This design was run with a modified .lib file in place of the original IHP SG13G2 PDK's. Gate delays, capacitances and power were changed (see the excerpt below), so these are not the results of the original IHP SG13G2. The PDK's .lef, .gds and wire RC files are unchanged.

==> config.mk <==
export PLATFORM = ihp-sg13g2
export DESIGN_NAME = cache_lookup_ctrl
export DESIGN_NICKNAME = d
export VERILOG_FILES = /design/src/rtl/cache_lookup_ctrl.sv
export SDC_FILE = /design/constraint.sdc
export NUM_CORES = 1
export LEC_CHECK = 0
export ABC_AREA = 1
export BUFFER_PORTS_ARGS = -buffer_cell sg13g2_buf_2
export CAP_MARGIN = 40
export CORE_MARGIN = 17
export CORE_UTILIZATION = 47
export DETAILED_ROUTE_END_ITERATION = 8
export LIB_FILES = /design/modified/sg13g2_stdcell_typ_1p20V_25C.lib
export PLACE_DENSITY = 0.78
export SLEW_MARGIN = 20
export SYNTH_ARGS = -nofsm -noshare
export SYNTH_HDL_FRONTEND = slang
export SYNTH_SLANG_ARGS = --single-unit
==> constraint.sdc <==
create_clock -name clk -period 1 [get_ports clk]
set_input_delay 0.05 -clock clk [delete_from_list [all_inputs] [get_ports clk]]
set_output_delay 0.05 -clock clk [all_outputs]
set_load 0.005 [all_outputs]
==> src/rtl/cache_lookup_ctrl.sv <==
// Per-core cache lookup controller: reads the directory, checks tag/state, serves hits and sequences memory commands on misses and upgrades.
// Latency: hit response 2 cycles after acceptance (3 for a store hit in E); miss paths add the memory command round trips.
// Backpressure: one transaction in flight (req_ready only in IDLE); mem_valid and rsp_valid hold until mem_ready / rsp_ready.
//
// Ports:
//   clk, rst           clock, asynchronous active-low reset
//   req_*              core request (valid/ready, address, store flag)
//   rsp_*              core response (valid/ready, hit flag)
//   dir_*              directory port: index/next_tag/next_state/write out, current_tag/current_state in (1-cycle read)
//   mem_*              memory/coherence command (valid/ready, cmd, line address), completion pulse and exclusive grant
module cache_lookup_ctrl #(
  parameter int ADDR_WIDTH   = 32,
  parameter int OFFSET_WIDTH = 5,
  parameter int INDEX_WIDTH  = 7,
  parameter int TAG_WIDTH    = 20
) (
  input  logic                   clk,
  input  logic                   rst,
  input  logic                   req_valid,
  output logic                   req_ready,
  input  logic [ADDR_WIDTH-1:0]  req_addr,
  input  logic                   req_write,
  output logic                   rsp_valid,
  input  logic                   rsp_ready,
  output logic                   rsp_hit,
  output logic [INDEX_WIDTH-1:0] dir_index,
  output logic [TAG_WIDTH-1:0]   dir_next_tag,
  output logic [1:0]             dir_next_state,
  output logic                   dir_write,
  input  logic [TAG_WIDTH-1:0]   dir_current_tag,
  input  logic [1:0]             dir_current_state,
  output logic                   mem_valid,
  input  logic                   mem_ready,
  output logic [1:0]             mem_cmd,
  output logic [ADDR_WIDTH-1:0]  mem_addr,
  input  logic                   mem_done,
  input  logic                   mem_excl
);

  localparam logic [1:0] ST_I = 2'd0;
  localparam logic [1:0] ST_S = 2'd1;
  localparam logic [1:0] ST_E = 2'd2;
  localparam logic [1:0] ST_M = 2'd3;

  localparam logic [1:0] CMD_READ_S    = 2'd0;
  localparam logic [1:0] CMD_READ_X    = 2'd1;
  localparam logic [1:0] CMD_UPGRADE   = 2'd2;
  localparam logic [1:0] CMD_WRITEBACK = 2'd3;

  typedef enum logic [2:0] {
    IDLE,
    READ,
    CMP,
    CMD,
    WAIT,
    UPDATE,
    RESP
  } fsm_t;

  fsm_t                   state, state_nxt;
  logic [TAG_WIDTH-1:0]   tag_q;
  logic [INDEX_WIDTH-1:0] idx_q;
  logic                   write_q;
  logic                   hit_q, hit_nxt;
  logic [1:0]             cmd_q, cmd_nxt;
  logic [1:0]             nst_q, nst_nxt;
  logic [ADDR_WIDTH-1:0]  maddr_q, maddr_nxt;

  logic [ADDR_WIDTH-1:0]  line_addr;
  logic [ADDR_WIDTH-1:0]  victim_addr;
  logic [1:0]             fill_cmd;
  logic                   line_hit;

  // Offset bits never matter to a line-granular controller.
  logic unused_offset;
  assign unused_offset = ^req_addr[OFFSET_WIDTH-1:0];

  assign line_addr   = {tag_q, idx_q, {OFFSET_WIDTH{1'b0}}};
  assign victim_addr = {dir_current_tag, idx_q, {OFFSET_WIDTH{1'b0}}};
  assign fill_cmd    = write_q ? CMD_READ_X : CMD_READ_S;
  assign line_hit    = (dir_current_state != ST_I) && (dir_current_tag == tag_q);

  // Directory-facing and memory-facing fields come straight from registers so
  // they are stable for the whole transaction.
  assign dir_index      = idx_q;
  assign dir_next_tag   = tag_q;
  assign dir_next_state = nst_q;
  assign mem_cmd        = cmd_q;
  assign mem_addr       = maddr_q;

  always_ff @(posedge clk or negedge rst) begin
    if (!rst) begin
      state   <= IDLE;
      tag_q   <= '0;
      idx_q   <= '0;
      write_q <= 1'b0;
      hit_q   <= 1'b0;
      cmd_q   <= CMD_READ_S;
      nst_q   <= ST_I;
      maddr_q <= '0;
    end else begin
      state   <= state_nxt;
      hit_q   <= hit_nxt;
      cmd_q   <= cmd_nxt;
      nst_q   <= nst_nxt;
      maddr_q <= maddr_nxt;
      if (state == IDLE && req_valid) begin
        tag_q   <= req_addr[ADDR_WIDTH-1 -: TAG_WIDTH];
        idx_q   <= req_addr[OFFSET_WIDTH +: INDEX_WIDTH];
        write_q <= req_write;
      end
    end
  end

  always_comb begin
    state_nxt = state;
    hit_nxt   = hit_q;
    cmd_nxt   = cmd_q;
    nst_nxt   = nst_q;
    maddr_nxt = maddr_q;
    req_ready = 1'b0;
    rsp_valid = 1'b0;
    rsp_hit   = 1'b0;
    mem_valid = 1'b0;
    dir_write = 1'b0;
    case (state)
      IDLE: begin
        req_ready = 1'b1;
        if (req_valid) begin
          hit_nxt   = 1'b0;
          state_nxt = READ;
        end
      end
      // Directory read data lands one cycle after the index settles.
      READ: state_nxt = CMP;
      CMP: begin
        if (line_hit && (!write_q || dir_current_state == ST_M)) begin
          hit_nxt   = 1'b1;
          state_nxt = RESP;
        end else if (line_hit && dir_current_state == ST_E) begin
          // Silent E->M promotion: no coherence traffic needed.
          hit_nxt   = 1'b1;
          nst_nxt   = ST_M;
          state_nxt = UPDATE;
        end else if (line_hit) begin
          cmd_nxt   = CMD_UPGRADE;
          maddr_nxt = line_addr;
          state_nxt = CMD;
        end else if (dir_current_state == ST_M) begin
          // Dirty victim goes out first; the fill is issued after it completes.
          cmd_nxt   = CMD_WRITEBACK;
          maddr_nxt = victim_addr;
          state_nxt = CMD;
        end else begin
          cmd_nxt   = fill_cmd;
          maddr_nxt = line_addr;
          state_nxt = CMD;
        end
      end
      CMD: begin
        mem_valid = 1'b1;
        if (mem_ready) state_nxt = WAIT;
      end
      WAIT: begin
        if (mem_done) begin
          if (cmd_q == CMD_WRITEBACK) begin
            cmd_nxt   = fill_cmd;
            maddr_nxt = line_addr;
            state_nxt = CMD;
          end else begin
            // Only a shared read can come back non-exclusive.
            if (cmd_q == CMD_READ_S) nst_nxt = mem_excl ? ST_E : ST_S;
            else                     nst_nxt = ST_M;
            state_nxt = UPDATE;
          end
        end
      end
      UPDATE: begin
        dir_write = 1'b1;
        state_nxt = RESP;
      end
      RESP: begin
        rsp_valid = 1'b1;
        rsp_hit   = hit_q;
        if (rsp_ready) state_nxt = IDLE;
      end
      default: state_nxt = IDLE;
    endcase
  end

endmodule

==> ihp-sg13g2_excerpts/config.mk <==
# Excerpt of ihp-sg13g2/config.mk
# The design's config.mk overrides what is set with ?=.
export DONT_USE_CELLS += \
sg13g2_lgcp_1 \
sg13g2_sighold \
sg13g2_slgcp_1 \
sg13g2_dfrbp_2
export IO_PLACER_V ?= Metal2
export IO_PLACER_H ?= Metal3
export CORE_MARGIN ?= 17.5
export PLACE_DENSITY ?= 0.65
export MIN_ROUTING_LAYER    ?= Metal2
export MAX_ROUTING_LAYER    ?= Metal5
==> ihp-sg13g2_excerpts/tech.lef <==
# Excerpt of ihp-sg13g2/lef/sg13g2_tech.lef
LAYER Metal1
  TYPE ROUTING ;
  DIRECTION HORIZONTAL ;
  PITCH 0.42 ;
  WIDTH 0.16 ;
END Metal1
LAYER Metal2
  TYPE ROUTING ;
  DIRECTION VERTICAL ;
  PITCH 0.48 ;
  WIDTH 0.20 ;
END Metal2
LAYER Metal3
  TYPE ROUTING ;
  DIRECTION HORIZONTAL ;
  PITCH 0.42 ;
  WIDTH 0.20 ;
END Metal3
LAYER Metal4
  TYPE ROUTING ;
  DIRECTION VERTICAL ;
  PITCH 0.48 ;
  WIDTH 0.20 ;
END Metal4
LAYER Metal5
  TYPE ROUTING ;
  DIRECTION HORIZONTAL ;
  PITCH 0.42 ;
  WIDTH 0.20 ;
END Metal5
# Excerpt of ihp-sg13g2/lef/sg13g2_stdcell.lef
SITE CoreSite
  CLASS CORE ;
  SIZE 0.48 BY 3.78 ;
END CoreSite
==> ihp-sg13g2_excerpts/setRC.tcl <==
# Excerpt of ihp-sg13g2/setRC.tcl
# Resistance in kohm and capacitance in pF, per um of wire. Final timing uses extracted values instead.
set_layer_rc -layer Metal2 -resistance 2.53519E-03 -capacitance 1.69121E-04
set_layer_rc -layer Metal3 -resistance 1.54329E-03 -capacitance 1.82832E-04
set_layer_rc -layer Metal4 -resistance 6.31424E-04 -capacitance 1.66454E-04
set_layer_rc -layer Metal5 -resistance 6.84051E-04 -capacitance 8.57431E-05
set_wire_rc -signal -resistance 2.07259E-03 -capacitance 1.73072E-04
set_wire_rc -clock -resistance 2.48603E-03 -capacitance 1.44812E-04
==> ihp-sg13g2_excerpts/modified/cells.lib <==
/* modified .lib: these are not the original PDK's values */
/* Excerpt of the modified library that the flow read. Cells: for some kinds of gate, the type with
   the most instances after synthesis of run 1. It also covers part of the worst setup path after
   synthesis of run 1. Some of that path's arcs have their delay table, with only the index points
   near the path's slews and loads. Further tables are examples, with their first few index points
   only. Everything else is left out. */
/* /design/modified/sg13g2_stdcell_typ_1p20V_25C.lib (modified) */
library (sg13g2_stdcell_typ_1p20V_25C) {
  delay_model : table_lookup;
  capacitive_load_unit (1,pf);
  leakage_power_unit : "1pW";
  time_unit : "1ns";
  voltage_unit : "1V";
  input_threshold_pct_fall : 50;
  input_threshold_pct_rise : 50;
  nom_voltage : 1.2;
  output_threshold_pct_fall : 50;
  output_threshold_pct_rise : 50;
  slew_lower_threshold_pct_fall : 20;
  slew_lower_threshold_pct_rise : 20;
  slew_upper_threshold_pct_fall : 80;
  slew_upper_threshold_pct_rise : 80;
  power_lut_template (POWER_7x7ds1) {
    variable_1 : input_transition_time;
    variable_2 : total_output_net_capacitance;
  }
  lu_table_template (TIMING_DELAY_7x7ds1) {
    variable_1 : input_net_transition;
    variable_2 : total_output_net_capacitance;
  }
  power_lut_template (passive_POWER_7x1ds1) {
    variable_1 : input_transition_time;
  }
  cell (sg13g2_a21oi_1) {
    area : 9.072;
    cell_leakage_power : 91.5816;
    pin (Y) {
      direction : "output";
      function : "!((A1*A2)+B1)";
      timing () {
        related_pin : "A1";
        timing_sense : negative_unate;
        timing_type : combinational;
        cell_rise (TIMING_DELAY_7x7ds1) {
          index_1 ("0.0186, 0.0966");
          index_2 ("0.001, 0.0234, 0.039");
          values ( \
            "0.0501939, 0.191212, 0.287548", \
            "0.0777331, 0.225943, 0.322732" \
          );
        }
      }
    }
    pin (A1) {
      direction : "input";
      capacitance : 0.00283308;
      rise_capacitance : 0.00280676;
      fall_capacitance : 0.0028594;
    }
    pin (A2) {
      direction : "input";
      capacitance : 0.00286652;
      rise_capacitance : 0.00291007;
      fall_capacitance : 0.00282297;
    }
    pin (B1) {
      direction : "input";
      capacitance : 0.00270559;
      rise_capacitance : 0.00277187;
      fall_capacitance : 0.00263932;
    }
  }
  cell (sg13g2_and3_1) {
    area : 12.7008;
    cell_leakage_power : 64.5313;
    pin (X) {
      direction : "output";
      function : "(A*B*C)";
      timing () {
        related_pin : "A";
        timing_sense : positive_unate;
        timing_type : combinational;
        cell_rise (TIMING_DELAY_7x7ds1) {
          index_1 ("0.0186, 0.0966, 0.174");
          index_2 ("0.001, 0.0234, 0.039");
          values ( \
            "0.112376, 0.206885, 0.261839", \
            "0.152125, 0.247273, 0.302586", \
            "0.181061, 0.278128, 0.333469" \
          );
        }
      }
    }
    pin (A) {
      direction : "input";
      capacitance : 0.00167358;
      rise_capacitance : 0.00166888;
      fall_capacitance : 0.00167827;
    }
    pin (B) {
      direction : "input";
      capacitance : 0.00165951;
      rise_capacitance : 0.00168731;
      fall_capacitance : 0.00163171;
    }
    pin (C) {
      direction : "input";
      capacitance : 0.00166484;
      rise_capacitance : 0.00170056;
      fall_capacitance : 0.00162911;
    }
  }
  cell (sg13g2_buf_1) {
    area : 7.2576;
    cell_leakage_power : 91.5631;
    pin (X) {
      direction : "output";
      function : "A";
    }
    pin (A) {
      direction : "input";
      capacitance : 0.00165227;
      rise_capacitance : 0.00167369;
      fall_capacitance : 0.00163086;
    }
  }
  cell (sg13g2_buf_8) {
    area : 23.5872;
    pin (X) {
      direction : "output";
      function : "A";
      timing () {
        related_pin : "A";
        timing_sense : positive_unate;
        timing_type : combinational;
        cell_rise (TIMING_DELAY_7x7ds1) {
          index_1 ("0.0186, 0.0966");
          index_2 ("0.001, 0.1872, 0.312");
          values ( \
            "0.0469311, 0.108117, 0.144966", \
            "0.0786899, 0.140864, 0.177587" \
          );
        }
      }
    }
    pin (A) {
      direction : "input";
      capacitance : 0.00625302;
      rise_capacitance : 0.00635746;
      fall_capacitance : 0.00614859;
    }
  }
  cell (sg13g2_dfrbpq_1) {
    area : 48.9888;
    cell_leakage_power : 372.677;
    pin (Q) {
      direction : "output";
      function : "IQ";
      timing () {
        related_pin : "CLK";
        timing_sense : non_unate;
        timing_type : rising_edge;
        cell_rise (TIMING_DELAY_7x7ds1) {
          index_1 ("0.0186, 0.0966, 0.174");
          index_2 ("0.001, 0.0234");
          values ( \
            "0.171943, 0.243712", \
            "0.213271, 0.285672", \
            "0.241507, 0.313775" \
          );
        }
      }
    }
    pin (CLK) {
      direction : "input";
      capacitance : 0.00243732;
      rise_capacitance : 0.00261303;
      fall_capacitance : 0.00223232;
      internal_power () {
        rise_power (passive_POWER_7x1ds1) {
          index_1 ("0.0186, 0.0966");
          values ( \
            "0.0115991, 0.0111935" \
          );
        }
      }
    }
    pin (D) {
      direction : "input";
      capacitance : 0.00124927;
      rise_capacitance : 0.00124039;
      fall_capacitance : 0.00125815;
    }
    pin (RESET_B) {
      direction : "input";
      capacitance : 0.00447626;
      rise_capacitance : 0.004485;
      fall_capacitance : 0.00446897;
    }
    ff (IQ,IQN) {
      clear : "RESET_B'";
      clocked_on : "CLK";
      next_state : "D";
    }
  }
  cell (sg13g2_inv_1) {
    area : 5.4432;
    cell_leakage_power : 30.2415;
    pin (Y) {
      direction : "output";
      function : "!(A)";
      timing () {
        related_pin : "A";
        timing_sense : negative_unate;
        timing_type : combinational;
        cell_fall (TIMING_DELAY_7x7ds1) {
          index_1 ("0.0186, 0.0966, 0.174");
          index_2 ("0.001, 0.0234");
          values ( \
            "0.0290303, 0.105336", \
            "0.0579389, 0.172061", \
            "0.0735939, 0.221767" \
          );
        }
      }
    }
    pin (A) {
      direction : "input";
      capacitance : 0.00186384;
      rise_capacitance : 0.00189748;
      fall_capacitance : 0.00183021;
    }
  }
  cell (sg13g2_mux2_1) {
    area : 18.144;
    cell_leakage_power : 120.706;
    pin (X) {
      direction : "output";
      function : "(!S*A0)+(S*A1)";
      timing () {
        related_pin : "A0";
        timing_sense : positive_unate;
        timing_type : combinational;
        cell_rise (TIMING_DELAY_7x7ds1) {
          index_1 ("0.0186, 0.0966");
          index_2 ("0.001, 0.0234");
          values ( \
            "0.0668757, 0.126655", \
            "0.0969375, 0.156998" \
          );
        }
      }
      internal_power () {
        related_pin : "S";
        rise_power (POWER_7x7ds1) {
          index_1 ("0.0186, 0.0966");
          index_2 ("0.001, 0.0234, 0.039");
          values ( \
            "0.00943984, 0.00983566, 0.00986426", \
            "0.00934485, 0.0097206, 0.00978134" \
          );
        }
      }
    }
    pin (A0) {
      direction : "input";
      capacitance : 0.00258591;
      rise_capacitance : 0.0026254;
      fall_capacitance : 0.00254641;
    }
    pin (A1) {
      direction : "input";
      capacitance : 0.00268269;
      rise_capacitance : 0.00272202;
      fall_capacitance : 0.00264336;
    }
    pin (S) {
      direction : "input";
      capacitance : 0.00469679;
      rise_capacitance : 0.00473983;
      fall_capacitance : 0.00465375;
    }
  }
  cell (sg13g2_nand2_1) {
    area : 7.2576;
    cell_leakage_power : 51.1847;
    pin (Y) {
      direction : "output";
      function : "!(A*B)";
      timing () {
        related_pin : "B";
        timing_sense : negative_unate;
        timing_type : combinational;
        cell_fall (TIMING_DELAY_7x7ds1) {
          index_1 ("0.0186, 0.0966");
          index_2 ("0.001, 0.0234");
          values ( \
            "0.0315548, 0.115358", \
            "0.053725, 0.148554" \
          );
        }
      }
      internal_power () {
        related_pin : "B";
        rise_power (POWER_7x7ds1) {
          index_1 ("0.0186, 0.0966");
          index_2 ("0.001, 0.0234, 0.039");
          values ( \
            "0.00168797, 0.00181564, 0.00179428", \
            "0.00155596, 0.00169785, 0.00170234" \
          );
        }
      }
    }
    pin (A) {
      direction : "input";
      capacitance : 0.00187585;
      rise_capacitance : 0.00190297;
      fall_capacitance : 0.00184874;
    }
    pin (B) {
      direction : "input";
      capacitance : 0.00193578;
      rise_capacitance : 0.00201242;
      fall_capacitance : 0.00185913;
    }
  }
  cell (sg13g2_nand4_1) {
    area : 10.8864;
    pin (Y) {
      direction : "output";
      function : "!(A*B*C*D)";
      timing () {
        related_pin : "C";
        timing_sense : negative_unate;
        timing_type : combinational;
        cell_fall (TIMING_DELAY_7x7ds1) {
          index_1 ("0.0186, 0.0966");
          index_2 ("0.001, 0.0234");
          values ( \
            "0.0712707, 0.231403", \
            "0.094356, 0.258392" \
          );
        }
      }
    }
    pin (A) {
      direction : "input";
      capacitance : 0.00186617;
      rise_capacitance : 0.00188661;
      fall_capacitance : 0.00184573;
    }
    pin (B) {
      direction : "input";
      capacitance : 0.00195672;
      rise_capacitance : 0.00201954;
      fall_capacitance : 0.0018939;
    }
    pin (C) {
      direction : "input";
      capacitance : 0.0019689;
      rise_capacitance : 0.00203997;
      fall_capacitance : 0.00189782;
    }
    pin (D) {
      direction : "input";
      capacitance : 0.00194957;
      rise_capacitance : 0.00202883;
      fall_capacitance : 0.00187032;
    }
  }
  cell (sg13g2_nor2_1) {
    area : 7.2576;
    cell_leakage_power : 34.8279;
    pin (Y) {
      direction : "output";
      function : "!(A+B)";
    }
    pin (A) {
      direction : "input";
      capacitance : 0.00288865;
      rise_capacitance : 0.00286157;
      fall_capacitance : 0.00291572;
    }
    pin (B) {
      direction : "input";
      capacitance : 0.00277311;
      rise_capacitance : 0.00284313;
      fall_capacitance : 0.00270307;
    }
  }
  cell (sg13g2_nor2b_2) {
    area : 12.7008;
    pin (Y) {
      direction : "output";
      function : "!(A+!B_N)";
      timing () {
        related_pin : "A";
        timing_sense : negative_unate;
        timing_type : combinational;
        cell_rise (TIMING_DELAY_7x7ds1) {
          index_1 ("0.0186, 0.0966");
          index_2 ("0.001, 0.0468");
          values ( \
            "0.0347157, 0.188617", \
            "0.057975, 0.228535" \
          );
        }
      }
    }
    pin (A) {
      direction : "input";
      capacitance : 0.00538807;
      rise_capacitance : 0.00553658;
      fall_capacitance : 0.00523956;
    }
    pin (B_N) {
      direction : "input";
      capacitance : 0.00254645;
      rise_capacitance : 0.00258877;
      fall_capacitance : 0.00250412;
    }
  }
  cell (sg13g2_o21ai_1) {
    area : 9.072;
    cell_leakage_power : 96.2464;
    pin (Y) {
      direction : "output";
      function : "!((A1+A2)*B1)";
      timing () {
        related_pin : "A1";
        timing_sense : negative_unate;
        timing_type : combinational;
        cell_rise (TIMING_DELAY_7x7ds1) {
          index_1 ("0.0186, 0.0966, 0.174");
          index_2 ("0.001, 0.0234");
          values ( \
            "0.0888992, 0.297424", \
            "0.126813, 0.340523", \
            "0.151466, 0.377407" \
          );
        }
      }
    }
    pin (A1) {
      direction : "input";
      capacitance : 0.00252866;
      rise_capacitance : 0.00259813;
      fall_capacitance : 0.00245919;
    }
    pin (A2) {
      direction : "input";
      capacitance : 0.00250545;
      rise_capacitance : 0.00264566;
      fall_capacitance : 0.00236525;
    }
    pin (B1) {
      direction : "input";
      capacitance : 0.00240722;
      rise_capacitance : 0.00247472;
      fall_capacitance : 0.00233973;
    }
  }
  cell (sg13g2_tielo) {
    area : 7.2576;
    cell_leakage_power : 25.4531;
    pin (L_LO) {
      direction : "output";
      function : "0";
    }
  }
  cell (sg13g2_xnor2_1) {
    area : 14.5152;
    cell_leakage_power : 171.395;
    pin (Y) {
      direction : "output";
      function : "!(A^B)";
      timing () {
        related_pin : "A";
        timing_sense : non_unate;
        timing_type : combinational;
        cell_rise (TIMING_DELAY_7x7ds1) {
          index_1 ("0.0186, 0.0966, 0.174");
          index_2 ("0.001, 0.0234");
          values ( \
            "0.0679951, 0.233019", \
            "0.102422, 0.273229", \
            "0.123809, 0.307959" \
          );
        }
      }
    }
    pin (A) {
      direction : "input";
      capacitance : 0.00387904;
      rise_capacitance : 0.00390194;
      fall_capacitance : 0.00385613;
    }
    pin (B) {
      direction : "input";
      capacitance : 0.00351093;
      rise_capacitance : 0.00352563;
      fall_capacitance : 0.00349624;
    }
  }
}
# results with the modified .lib
Use of the excerpt's cells after synthesis of run 1:

Instances and area
* nand2_1: count 149, area 1081.4 um^2
* dfrbpq_1: count 63, area 3086.3 um^2
* nand4_1: count 36, area 391.9 um^2
* inv_1: count 34, area 185.1 um^2
* mux2_1: count 29, area 526.2 um^2
* buf_1: count 29, area 210.5 um^2
* nor2_1: count 20, area 145.2 um^2
* o21ai_1: count 19, area 172.4 um^2
* xnor2_1: count 5, area 72.6 um^2
* a21oi_1: count 4, area 36.3 um^2
* buf_8: count 2, area 47.2 um^2
* and3_1: count 1, area 12.7 um^2
* nor2b_2: count 1, area 12.7 um^2
* tielo: count 1, area 7.3 um^2
* other types (12): count 51, area 482.6 um^2
* all cells: count 444, area 6470.2 um^2

Cell delays on the worst setup path before layout of run 1:

No wires, ideal clock.

* path type: register to register
* launch clock arrival: 0.0000 ns

Arcs
* dfrbpq_1: pins CLK -> Q, edge in and out rise -> rise, slew at the input 0.0000 ns, fanout 5, load 0.0148 pF, arc delay 0.2063 ns, output arrival 0.2063 ns
* inv_1: pins A -> Y, edge in and out rise -> fall, slew at the input 0.0772 ns, fanout 2, load 0.0047 pF, arc delay 0.0681 ns, output arrival 0.2744 ns
* nand2_1: pins A -> Y, edge in and out fall -> rise, slew at the input 0.0468 ns, fanout 1, load 0.0019 pF, arc delay 0.0299 ns, output arrival 0.3043 ns
* nand2_1: pins A -> Y, edge in and out rise -> fall, slew at the input 0.0217 ns, fanout 1, load 0.0029 pF, arc delay 0.0352 ns, output arrival 0.3395 ns
* nor2_1: pins A -> Y, edge in and out fall -> rise, slew at the input 0.0269 ns, fanout 1, load 0.0020 pF, arc delay 0.0570 ns, output arrival 0.3965 ns
* nand2_1: pins B -> Y, edge in and out rise -> fall, slew at the input 0.0420 ns, fanout 1, load 0.0052 pF, arc delay 0.0547 ns, output arrival 0.4512 ns
* nor2b_2: pins A -> Y, edge in and out fall -> rise, slew at the input 0.0412 ns, fanout 3, load 0.0061 pF, arc delay 0.0592 ns, output arrival 0.5104 ns
* nand4_1: pins C -> Y, edge in and out rise -> fall, slew at the input 0.0534 ns, fanout 2, load 0.0037 pF, arc delay 0.1011 ns, output arrival 0.6115 ns
* nand2_1: pins A -> Y, edge in and out fall -> rise, slew at the input 0.0750 ns, fanout 1, load 0.0037 pF, arc delay 0.0428 ns, output arrival 0.6542 ns
* nand2_2: pins A -> Y, edge in and out rise -> fall, slew at the input 0.0332 ns, fanout 5, load 0.0086 pF, arc delay 0.0441 ns, output arrival 0.6983 ns
* nand3_1: pins A -> Y, edge in and out fall -> rise, slew at the input 0.0434 ns, fanout 2, load 0.0083 pF, arc delay 0.0504 ns, output arrival 0.7487 ns
* buf_8: pins A -> X, edge in and out rise -> rise, slew at the input 0.0492 ns, fanout 10, load 0.0235 pF, arc delay 0.0668 ns, output arrival 0.8155 ns
* buf_8: pins A -> X, edge in and out rise -> rise, slew at the input 0.0223 ns, fanout 10, load 0.0190 pF, arc delay 0.0544 ns, output arrival 0.8698 ns
* nand2_1: pins A -> Y, edge in and out rise -> fall, slew at the input 0.0195 ns, fanout 1, load 0.0018 pF, arc delay 0.0306 ns, output arrival 0.9004 ns
* nand2_1: pins A -> Y, edge in and out fall -> rise, slew at the input 0.0266 ns, fanout 1, load 0.0012 pF, arc delay 0.0230 ns, output arrival 0.9234 ns

* arrival time: 0.9234 ns
* data required time: 0.8711 ns
* path slack: -0.0524 ns

# results with the modified .lib
==> flow_summary.ini, run 1 <==
[critical_path]
crit-reg2reg-launch = dir_next_tag[19]$_DFFE_PN0P_
reg2reg_to = mem_cmd[1]$_DFFE_PN0P_
endpoint_kind = flop
path_class = reg -> reg
cp-startpoint = dir_next_tag[19]$_DFFE_PN0P_
critical_path_required_ps = 1110
cp.arrival_ps = 1350
cp_max_fo = 6
crit_path_start_kind = flop
reg2reg_slack_ps = -230
r2r_cells = 10

[finish]
final_core_util = 0.767
seq_area_um2 = 3120
stdcell_count = 768
fillCellCount = 518
multiInputGateArea_um2 = 3240
drive_gt1_frac = 0.380
final_nets = 818
area_delta_synth_final_pct = 56.9
n_antenna_cell = 0

[timing]
maxSlewViolCount = 0
rsz0062_at_grt = yes
skew_ps = 5.35
hold_ws_ps = 30.8
max_freq_mhz = 811
tns_ps = -7080
worst_slew_pin_slew_ps = 209
finalCritPeriodShare = 1.23
min_period_ps = 1230
hold_viol = 0
setup_viol = 35
worst_slack_ps = -232
drv_fanout = 1
maxSlewHeadroom = 0.917

[run_status]
status = finished with violations
violations = max-fanout violations, negative setup slack

[place]
io_buffers = 119
dpl.cell_count = 695
gp_congestion = 0.531
hpwlAfterDp_um = 14000

[synth]
synthMuxAreaShare = 0.0813
synth_area_um2 = 6470
synth_xor_xnor_area_share = 0.0112
synthDistinctLibCells = 26
yosys_warnings = 1
synth_comb_area_leader = simple AND/OR/NAND/NOR gates
synth.largest_area_cell = dfrbpq_1
ys_ff_latch = 63
synthesis.instances = 444
seq_area_frac_synth = 0.477
synthSimpleGateAreaFrac = 0.322
synth_compound_gate_area_share = 0.0342
netlist_top_cells_area = dfrbpq_1 (48%), nand2_1 (17%), mux2_1 (8.1%)
synth_area_per_cell_um2 = 14.6
synth_top_area_share = 0.477

[floorplanning]
core_um2 = 13200
die_w_um = 151
dieHeight_um = 151
initial_core_util = 0.489
die-area_um2 = 22900
nWellTaps = 0
io_pins = 130
row_count = 30

[drt]
drc = 0
wl_um = 19500
antenna_left = 0
firstDrtPassIters = 4
metal2Wirelength_um = 10500
avgRoutedWirePerCell_um = 25.4
wl_metal4_um = 1410
vias = 4332
wl_metal3_um = 7590
drt_iter0_markers = 289
via_per_inst = 5.64

[hold_path]
min_path_type = in -> async

[power]
p_leak_nw = 174
pwr_density_cell_nw_per_um2 = 1280
ir_worst_vdd_mv = 13.5

[clock_tree]
clk-insertion-delay-late_ps = 240
cts_max_level = 4
cts_buffers = 17
clk_pin_slew_ps = 20
cts.sinks = 63
clockBufferDepth = 2
cts_tree = done
cts-root-buf = buf_4

[global_routing]
antenna_found_initial = 0
grt_use_total = 0.110
grt_max_degree = 17
grt_pass1_vias = 4249
grt_first_pass_wirelength_um = 28700
grt.overflow.total = 0

[job]
cap_violations = 0
[worst max path at each step]
stage,to,slack (ps)
after CTS,mem_addr[22]$_DFFE_PN0P_,-160
after floorplan,mem_cmd[0]$_DFFE_PN0P_,-20
after global placement,mem_addr[26]$_DFFE_PN0P_,-120
final,mem_cmd[1]$_DFFE_PN0P_,-230
after global routing,mem_cmd[1]$_DFFE_PN0P_,-330
after detailed placement,mem_addr[22]$_DFFE_PN0P_,-220
[power by group]
| group | total, mW | switching [mW] | internal (mW) |
|---|---|---|---|
| sequential | 5.89 | 0.452 | 5.44 |
| clock | 1.93 | 0.705 | 1.22 |
| combinational | 5.13 | 2.48 | 2.65 |
[stage by stage]
step	cell area [µm²]	setup WS (ps)	power, mW
6_report	10200	-232	13.0
5_1_grt	10200	-334	13.7
4_1_cts	9730	-155	12.4
3_5_place_dp	8570	-223	10.1
3_3_place_gp	8570	-122	9.91
2_1_floorplan	6590	-20.1	8.01
[layer usage]
metal,global-route usage,share of wire,vias up
Metal5,0,0,-
Metal4,0.00670,0.072,0
Metal3,0.153,0.39,226
Metal2,0.300,0.54,1984
Metal1,-,-,2122
[cells in the mapped netlist]
library cell	count
nor2_1	20
buf_2	2
nand2_1	149
nand3b_1	2
buf_8	2
a21oi_1	4
inv_2	2
mux2_1	29
nor3_2	1
nor2b_2	1
xnor2_1	5
nor3_1	4
and3_1	1
nand4_1	36
tielo	1
inv_1	34
nand3_1	10
a21o_1	1
o21ai_1	19
nor2b_1	2
buf_1	29
nand2b_1	23
nor2_2	2
and2_1	1
nand2_2	1
dfrbpq_1	63
[final cells by class]
type | instances | area share
clock buffers | 31 | 0.0493
flip-flops and latches | 63 | 0.308
repair buffers | 322 | 0.299
multi-input cells | 311 | 0.319
inverters | 36 | 0.0209
tie cells | 5 | 0.00357
[critical path: stages, from the launching register on]
cell      delay, ps
dfrbpq_2        210
xnor2_1         140
nand3_1         120
nor2_2           90
nand4_1         130
nand2_1          70
nand2_2          50
nand3_1          90
buf_2           120
nand2_2          50
nand2_2          30
[cells by family (layout without fill, tap and decap cells)]
| kind of cell | count (synthesis) | count (layout) |
|---|---|---|
| xor gates and xnor gates | 5 | 5 |
| AOI/OAI and AO/OA | 24 | 24 |
| muxes | 29 | 29 |
| and+or+nand+nor | 253 | 253 |
| other | 1 | 5 |
| buffers and inverters | 69 | 389 |
| DFF | 63 | 63 |
[state kept, by name, summed over array words and instances, names as in the netlist]
register	count
dir_index	7
dir_next_state	2
dir_next_tag	20
hit_q	1
mem_addr	27
mem_cmd	2
state	3
write_q	1
[cells in the final DEF, fill, tap and decap left out]
cell | synthesis | routed
buf_1 | 29 | 156
buf_2 | 2 | 139
nand2_1 | 149 | 83
nand2_2 | 1 | 67
dfrbpq_1 | 63 | 42
nand4_1 | 36 | 36
mux2_1 | 29 | 29
dlygate4sd3_1 | 0 | 28
inv_1 | 34 | 27
buf_8 | 2 | 21
dfrbpq_2 | 0 | 21
nand2b_1 | 23 | 20
o21ai_1 | 19 | 19
nor2_2 | 2 | 14
nand3_1 | 10 | 10
inv_2 | 2 | 9
nor2_1 | 20 | 8
buf_4 | 0 | 7
xnor2_1 | 5 | 5
tielo | 1 | 5
nor3_2 | 1 | 4
nor2b_2 | 1 | 3
nand2b_2 | 0 | 3
nand3b_1 | 2 | 2
a21oi_1 | 4 | 2
a21oi_2 | 0 | 2
buf_16 | 0 | 2
and3_1 | 1 | 1
a21o_1 | 1 | 1
and2_1 | 1 | 1
nor3_1 | 4 | 1
[repair_timing]
action | CTS | global route
setup buffers | 18 | 9
hold buffers | 27 | 1
cloned | 0 | 0
pin swaps | 10 | 23
gates resized for setup | 41 | 81
endpoints found under the hold margin | 27 | 1
endpoints found under the setup margin | 55 | 61
Power figures use the tool's default switching activity.
==> run 2, diff against run 1 <==
- ABC_AREA: 1 -> default
- CORE_UTILIZATION: 47 -> 46
# results with the modified .lib
==> run 2 against run 1 <==
The flow still finishes with violations (max-fanout violations, negative setup slack). Cell count fell by 27%. Combinational power is 10% lower. Non-clock buffer count decreased by 53. Register-to-register slack worse by 90 ps. Hold slack improved by 13 ps. Highest routed layer unchanged.
==> flow_summary.ini, run 2 <==
[finish]
layout_common_cells = buf_2 (140), buf_1 (101), mux2_1 (74)
final_core_util = 0.713
drive_gt1_frac = 0.342
multiInputGateArea_um2 = 2600
area_delta_synth_final_pct = 48.7
fillCellCount = 543
seq_area_um2 = 3100
largest_reg_flops = 27
stdcell_count = 558
design_area_um2 = 8860
final_common_cell = buf_2
n_antenna_cell = 0
final_nets = 611

[critical_path]
crit_slowest_cell = dfrbpq_2
path_buf_inv = 3
reg2reg_slack_ps = -330
endpoint_kind = flop
crit-reg2reg-launch = dir_next_tag[17]$_DFFE_PN0P_
critical-path-max-stage-delay_ps = 200
crit_family = simple AND/OR/NAND/NOR gates
cp.arrival_ps = 1440
reg2reg_to = state[1]$_DFFE_PN0P_
critical_path_required_ps = 1110
cp_num_cells = 9
cp_cell_sequence = xor2_1 > nor4_2 > nand4_1 > buf_2 > buf_2 > nor2_2 > buf_2 > nand4_1 > a21o_1
path_class = reg -> reg
r2r_cells = 9
cp_common_cell = buf_2
cp_max_fo = 3
crit_path_start_kind = flop

[timing]
skew_ps = 6.26
drv_fanout = 1
worst_slew_pin_slew_ps = 200
max_freq_mhz = 754
maxSlewViolCount = 0
maxSlewHeadroom = 0.920
rsz0062_at_grt = yes
finalCritPeriodShare = 1.33
worst_slack_ps = -327
hold_viol = 0
hold_ws_ps = 43.4
setup_viol = 35
min_period_ps = 1330

[clock_tree]
cts_tree = done
cts_max_level = 4
cts-root-buf = buf_4
clk_pin_slew_ps = 20
cts_buffers = 17
clockBufferDepth = 2
clk-insertion-delay-late_ps = 240
cts.sinks = 63

[power]
pwr_density_cell_nw_per_um2 = 1390
p_total_mw = 12.3
p_leak_nw = 172
ir_worst_vdd_mv = 13.1

[global_routing]
use_metal4 = 0
grt.overflow.total = 0
grt_util_metal3 = 0.129
grt_util_metal2 = 0.254
grt_first_pass_wirelength_um = 22200
grt_max_degree = 17
antenna_found_initial = 0
grt_use_total = 0.0920
grt_pass1_vias = 3191
top_usage_layer = Metal2

[drt]
avgRoutedWirePerCell_um = 26.4
drt_iter0_markers = 189
firstDrtPassIters = 5
vias = 3022
antenna_left = 0
wl_um = 14700
via_per_inst = 5.42
drc = 0

[synth]
synth_top_area_share = 0.518
synth_area_um2 = 5960
synth_area_per_cell_um2 = 21.1
ys_ff_latch = 63
yosys_warnings = 1
yosysMostFrequentCell = mux2_1
synthDistinctLibCells = 32
seq_area_frac_synth = 0.518
synth.largest_area_cell = dfrbpq_1
netlist_top_cells_area = dfrbpq_1 (52%), mux2_1 (23%), xor2_1 (3.2%)
synthesis.instances = 282
synthFlopType = dfrbpq_1
synth_common_cells = mux2_1 (74), dfrbpq_1 (63), buf_1 (22), nor2b_1 (13), xor2_1 (13)

[hold_path]
min_path_type = in -> async

[floorplanning]
initial_core_util = 0.480
core_um2 = 12400
die_w_um = 148
io_pins = 130
die-area_um2 = 21800
nWellTaps = 0
row_count = 29
dieHeight_um = 148

[place]
hpwlAfterDp_um = 11500
gp_congestion = 0.510
io_buffers = 119
dpl.cell_count = 489
placed_area_um2 = 7640

[job]
cap_violations = 0

[run_status]
violations = max-fanout violations, negative setup slack
status = finished with violations
## run 2: cell types whose count changed after synthesis, sizes merged, moves of 10 or more
| cell | delta |
|---|---|
| nor2 | -11 |
| xor2 | +13 |
| inv | -28 |
| o21ai | -15 |
| nand2b | -18 |
| nand4 | -31 |
| nand2 | -144 |
| nor2b | +10 |
| mux2 | +47 |
## run 2: how the worst max path moves through the flow
stage                                            start                  endpoint
after floorplan           dir_next_tag[14]$_DFFE_PN0P_      state[1]$_DFFE_PN0P_
after global placement    dir_next_tag[12]$_DFFE_PN0P_  mem_addr[11]$_DFFE_PN0P_
after detailed placement  dir_next_tag[17]$_DFFE_PN0P_  mem_addr[18]$_DFFE_PN0P_
after CTS                 dir_next_tag[17]$_DFFE_PN0P_  mem_addr[18]$_DFFE_PN0P_
after global routing      dir_next_tag[17]$_DFFE_PN0P_  mem_addr[12]$_DFFE_PN0P_
final                     dir_next_tag[17]$_DFFE_PN0P_      state[1]$_DFFE_PN0P_
## run 2: layout make-up
type	instances	share of cell area
Clock buffer	28	0.0541
Timing Repair Buffer	269	0.293
Tie cell	5	0.00410
Multi-Input combinational cell	185	0.294
Sequential cell	63	0.350
Inverter	8	0.00492
## run 2: where the power goes
group	switching [mW]	internal [mW]
logic	1.78	2.82
registers	0.427	5.44
clock network	0.643	1.19
## run 2: cell families (layout without fill, tap and decap cells)
group                     Yosys count  after routing  share of synthesized area
muxes                              76             76                      0.232
and+or+nand+nor                    74             74                      0.122
DFF                                63             63                      0.518
buffers and inverters              33            305                     0.0533
AOI/OAI and AO/OA                  19             19                     0.0347
xor gates and xnor gates           16             16                     0.0390
other                               1              5                    0.00122
## run 2: repair_timing
item                                    4_1_cts  5_1_grt
pin swaps                                     4        5
resized for setup                            13       19
setup buffers                                 5        8
hold endpoints to repair                     28        0
cloned                                        0        0
hold buffers                                 28        0
endpoints found under the setup margin       61       63
## run 2: through the flow
step,worst slack (ps),TNS (ps)
2_1_floorplan,-206,-5830
6_report,-327,-10480
4_1_cts,-324,-10400
5_1_grt,-425,-14060
3_5_place_dp,-342,-10720
3_3_place_gp,-291,-9270
## run 2: routing by layer
layer	vias to the layer above	wire length [µm]
Metal5	-	0
Metal2	1368	8530
Metal3	74	5790
Metal1	1580	-
Metal4	0	427
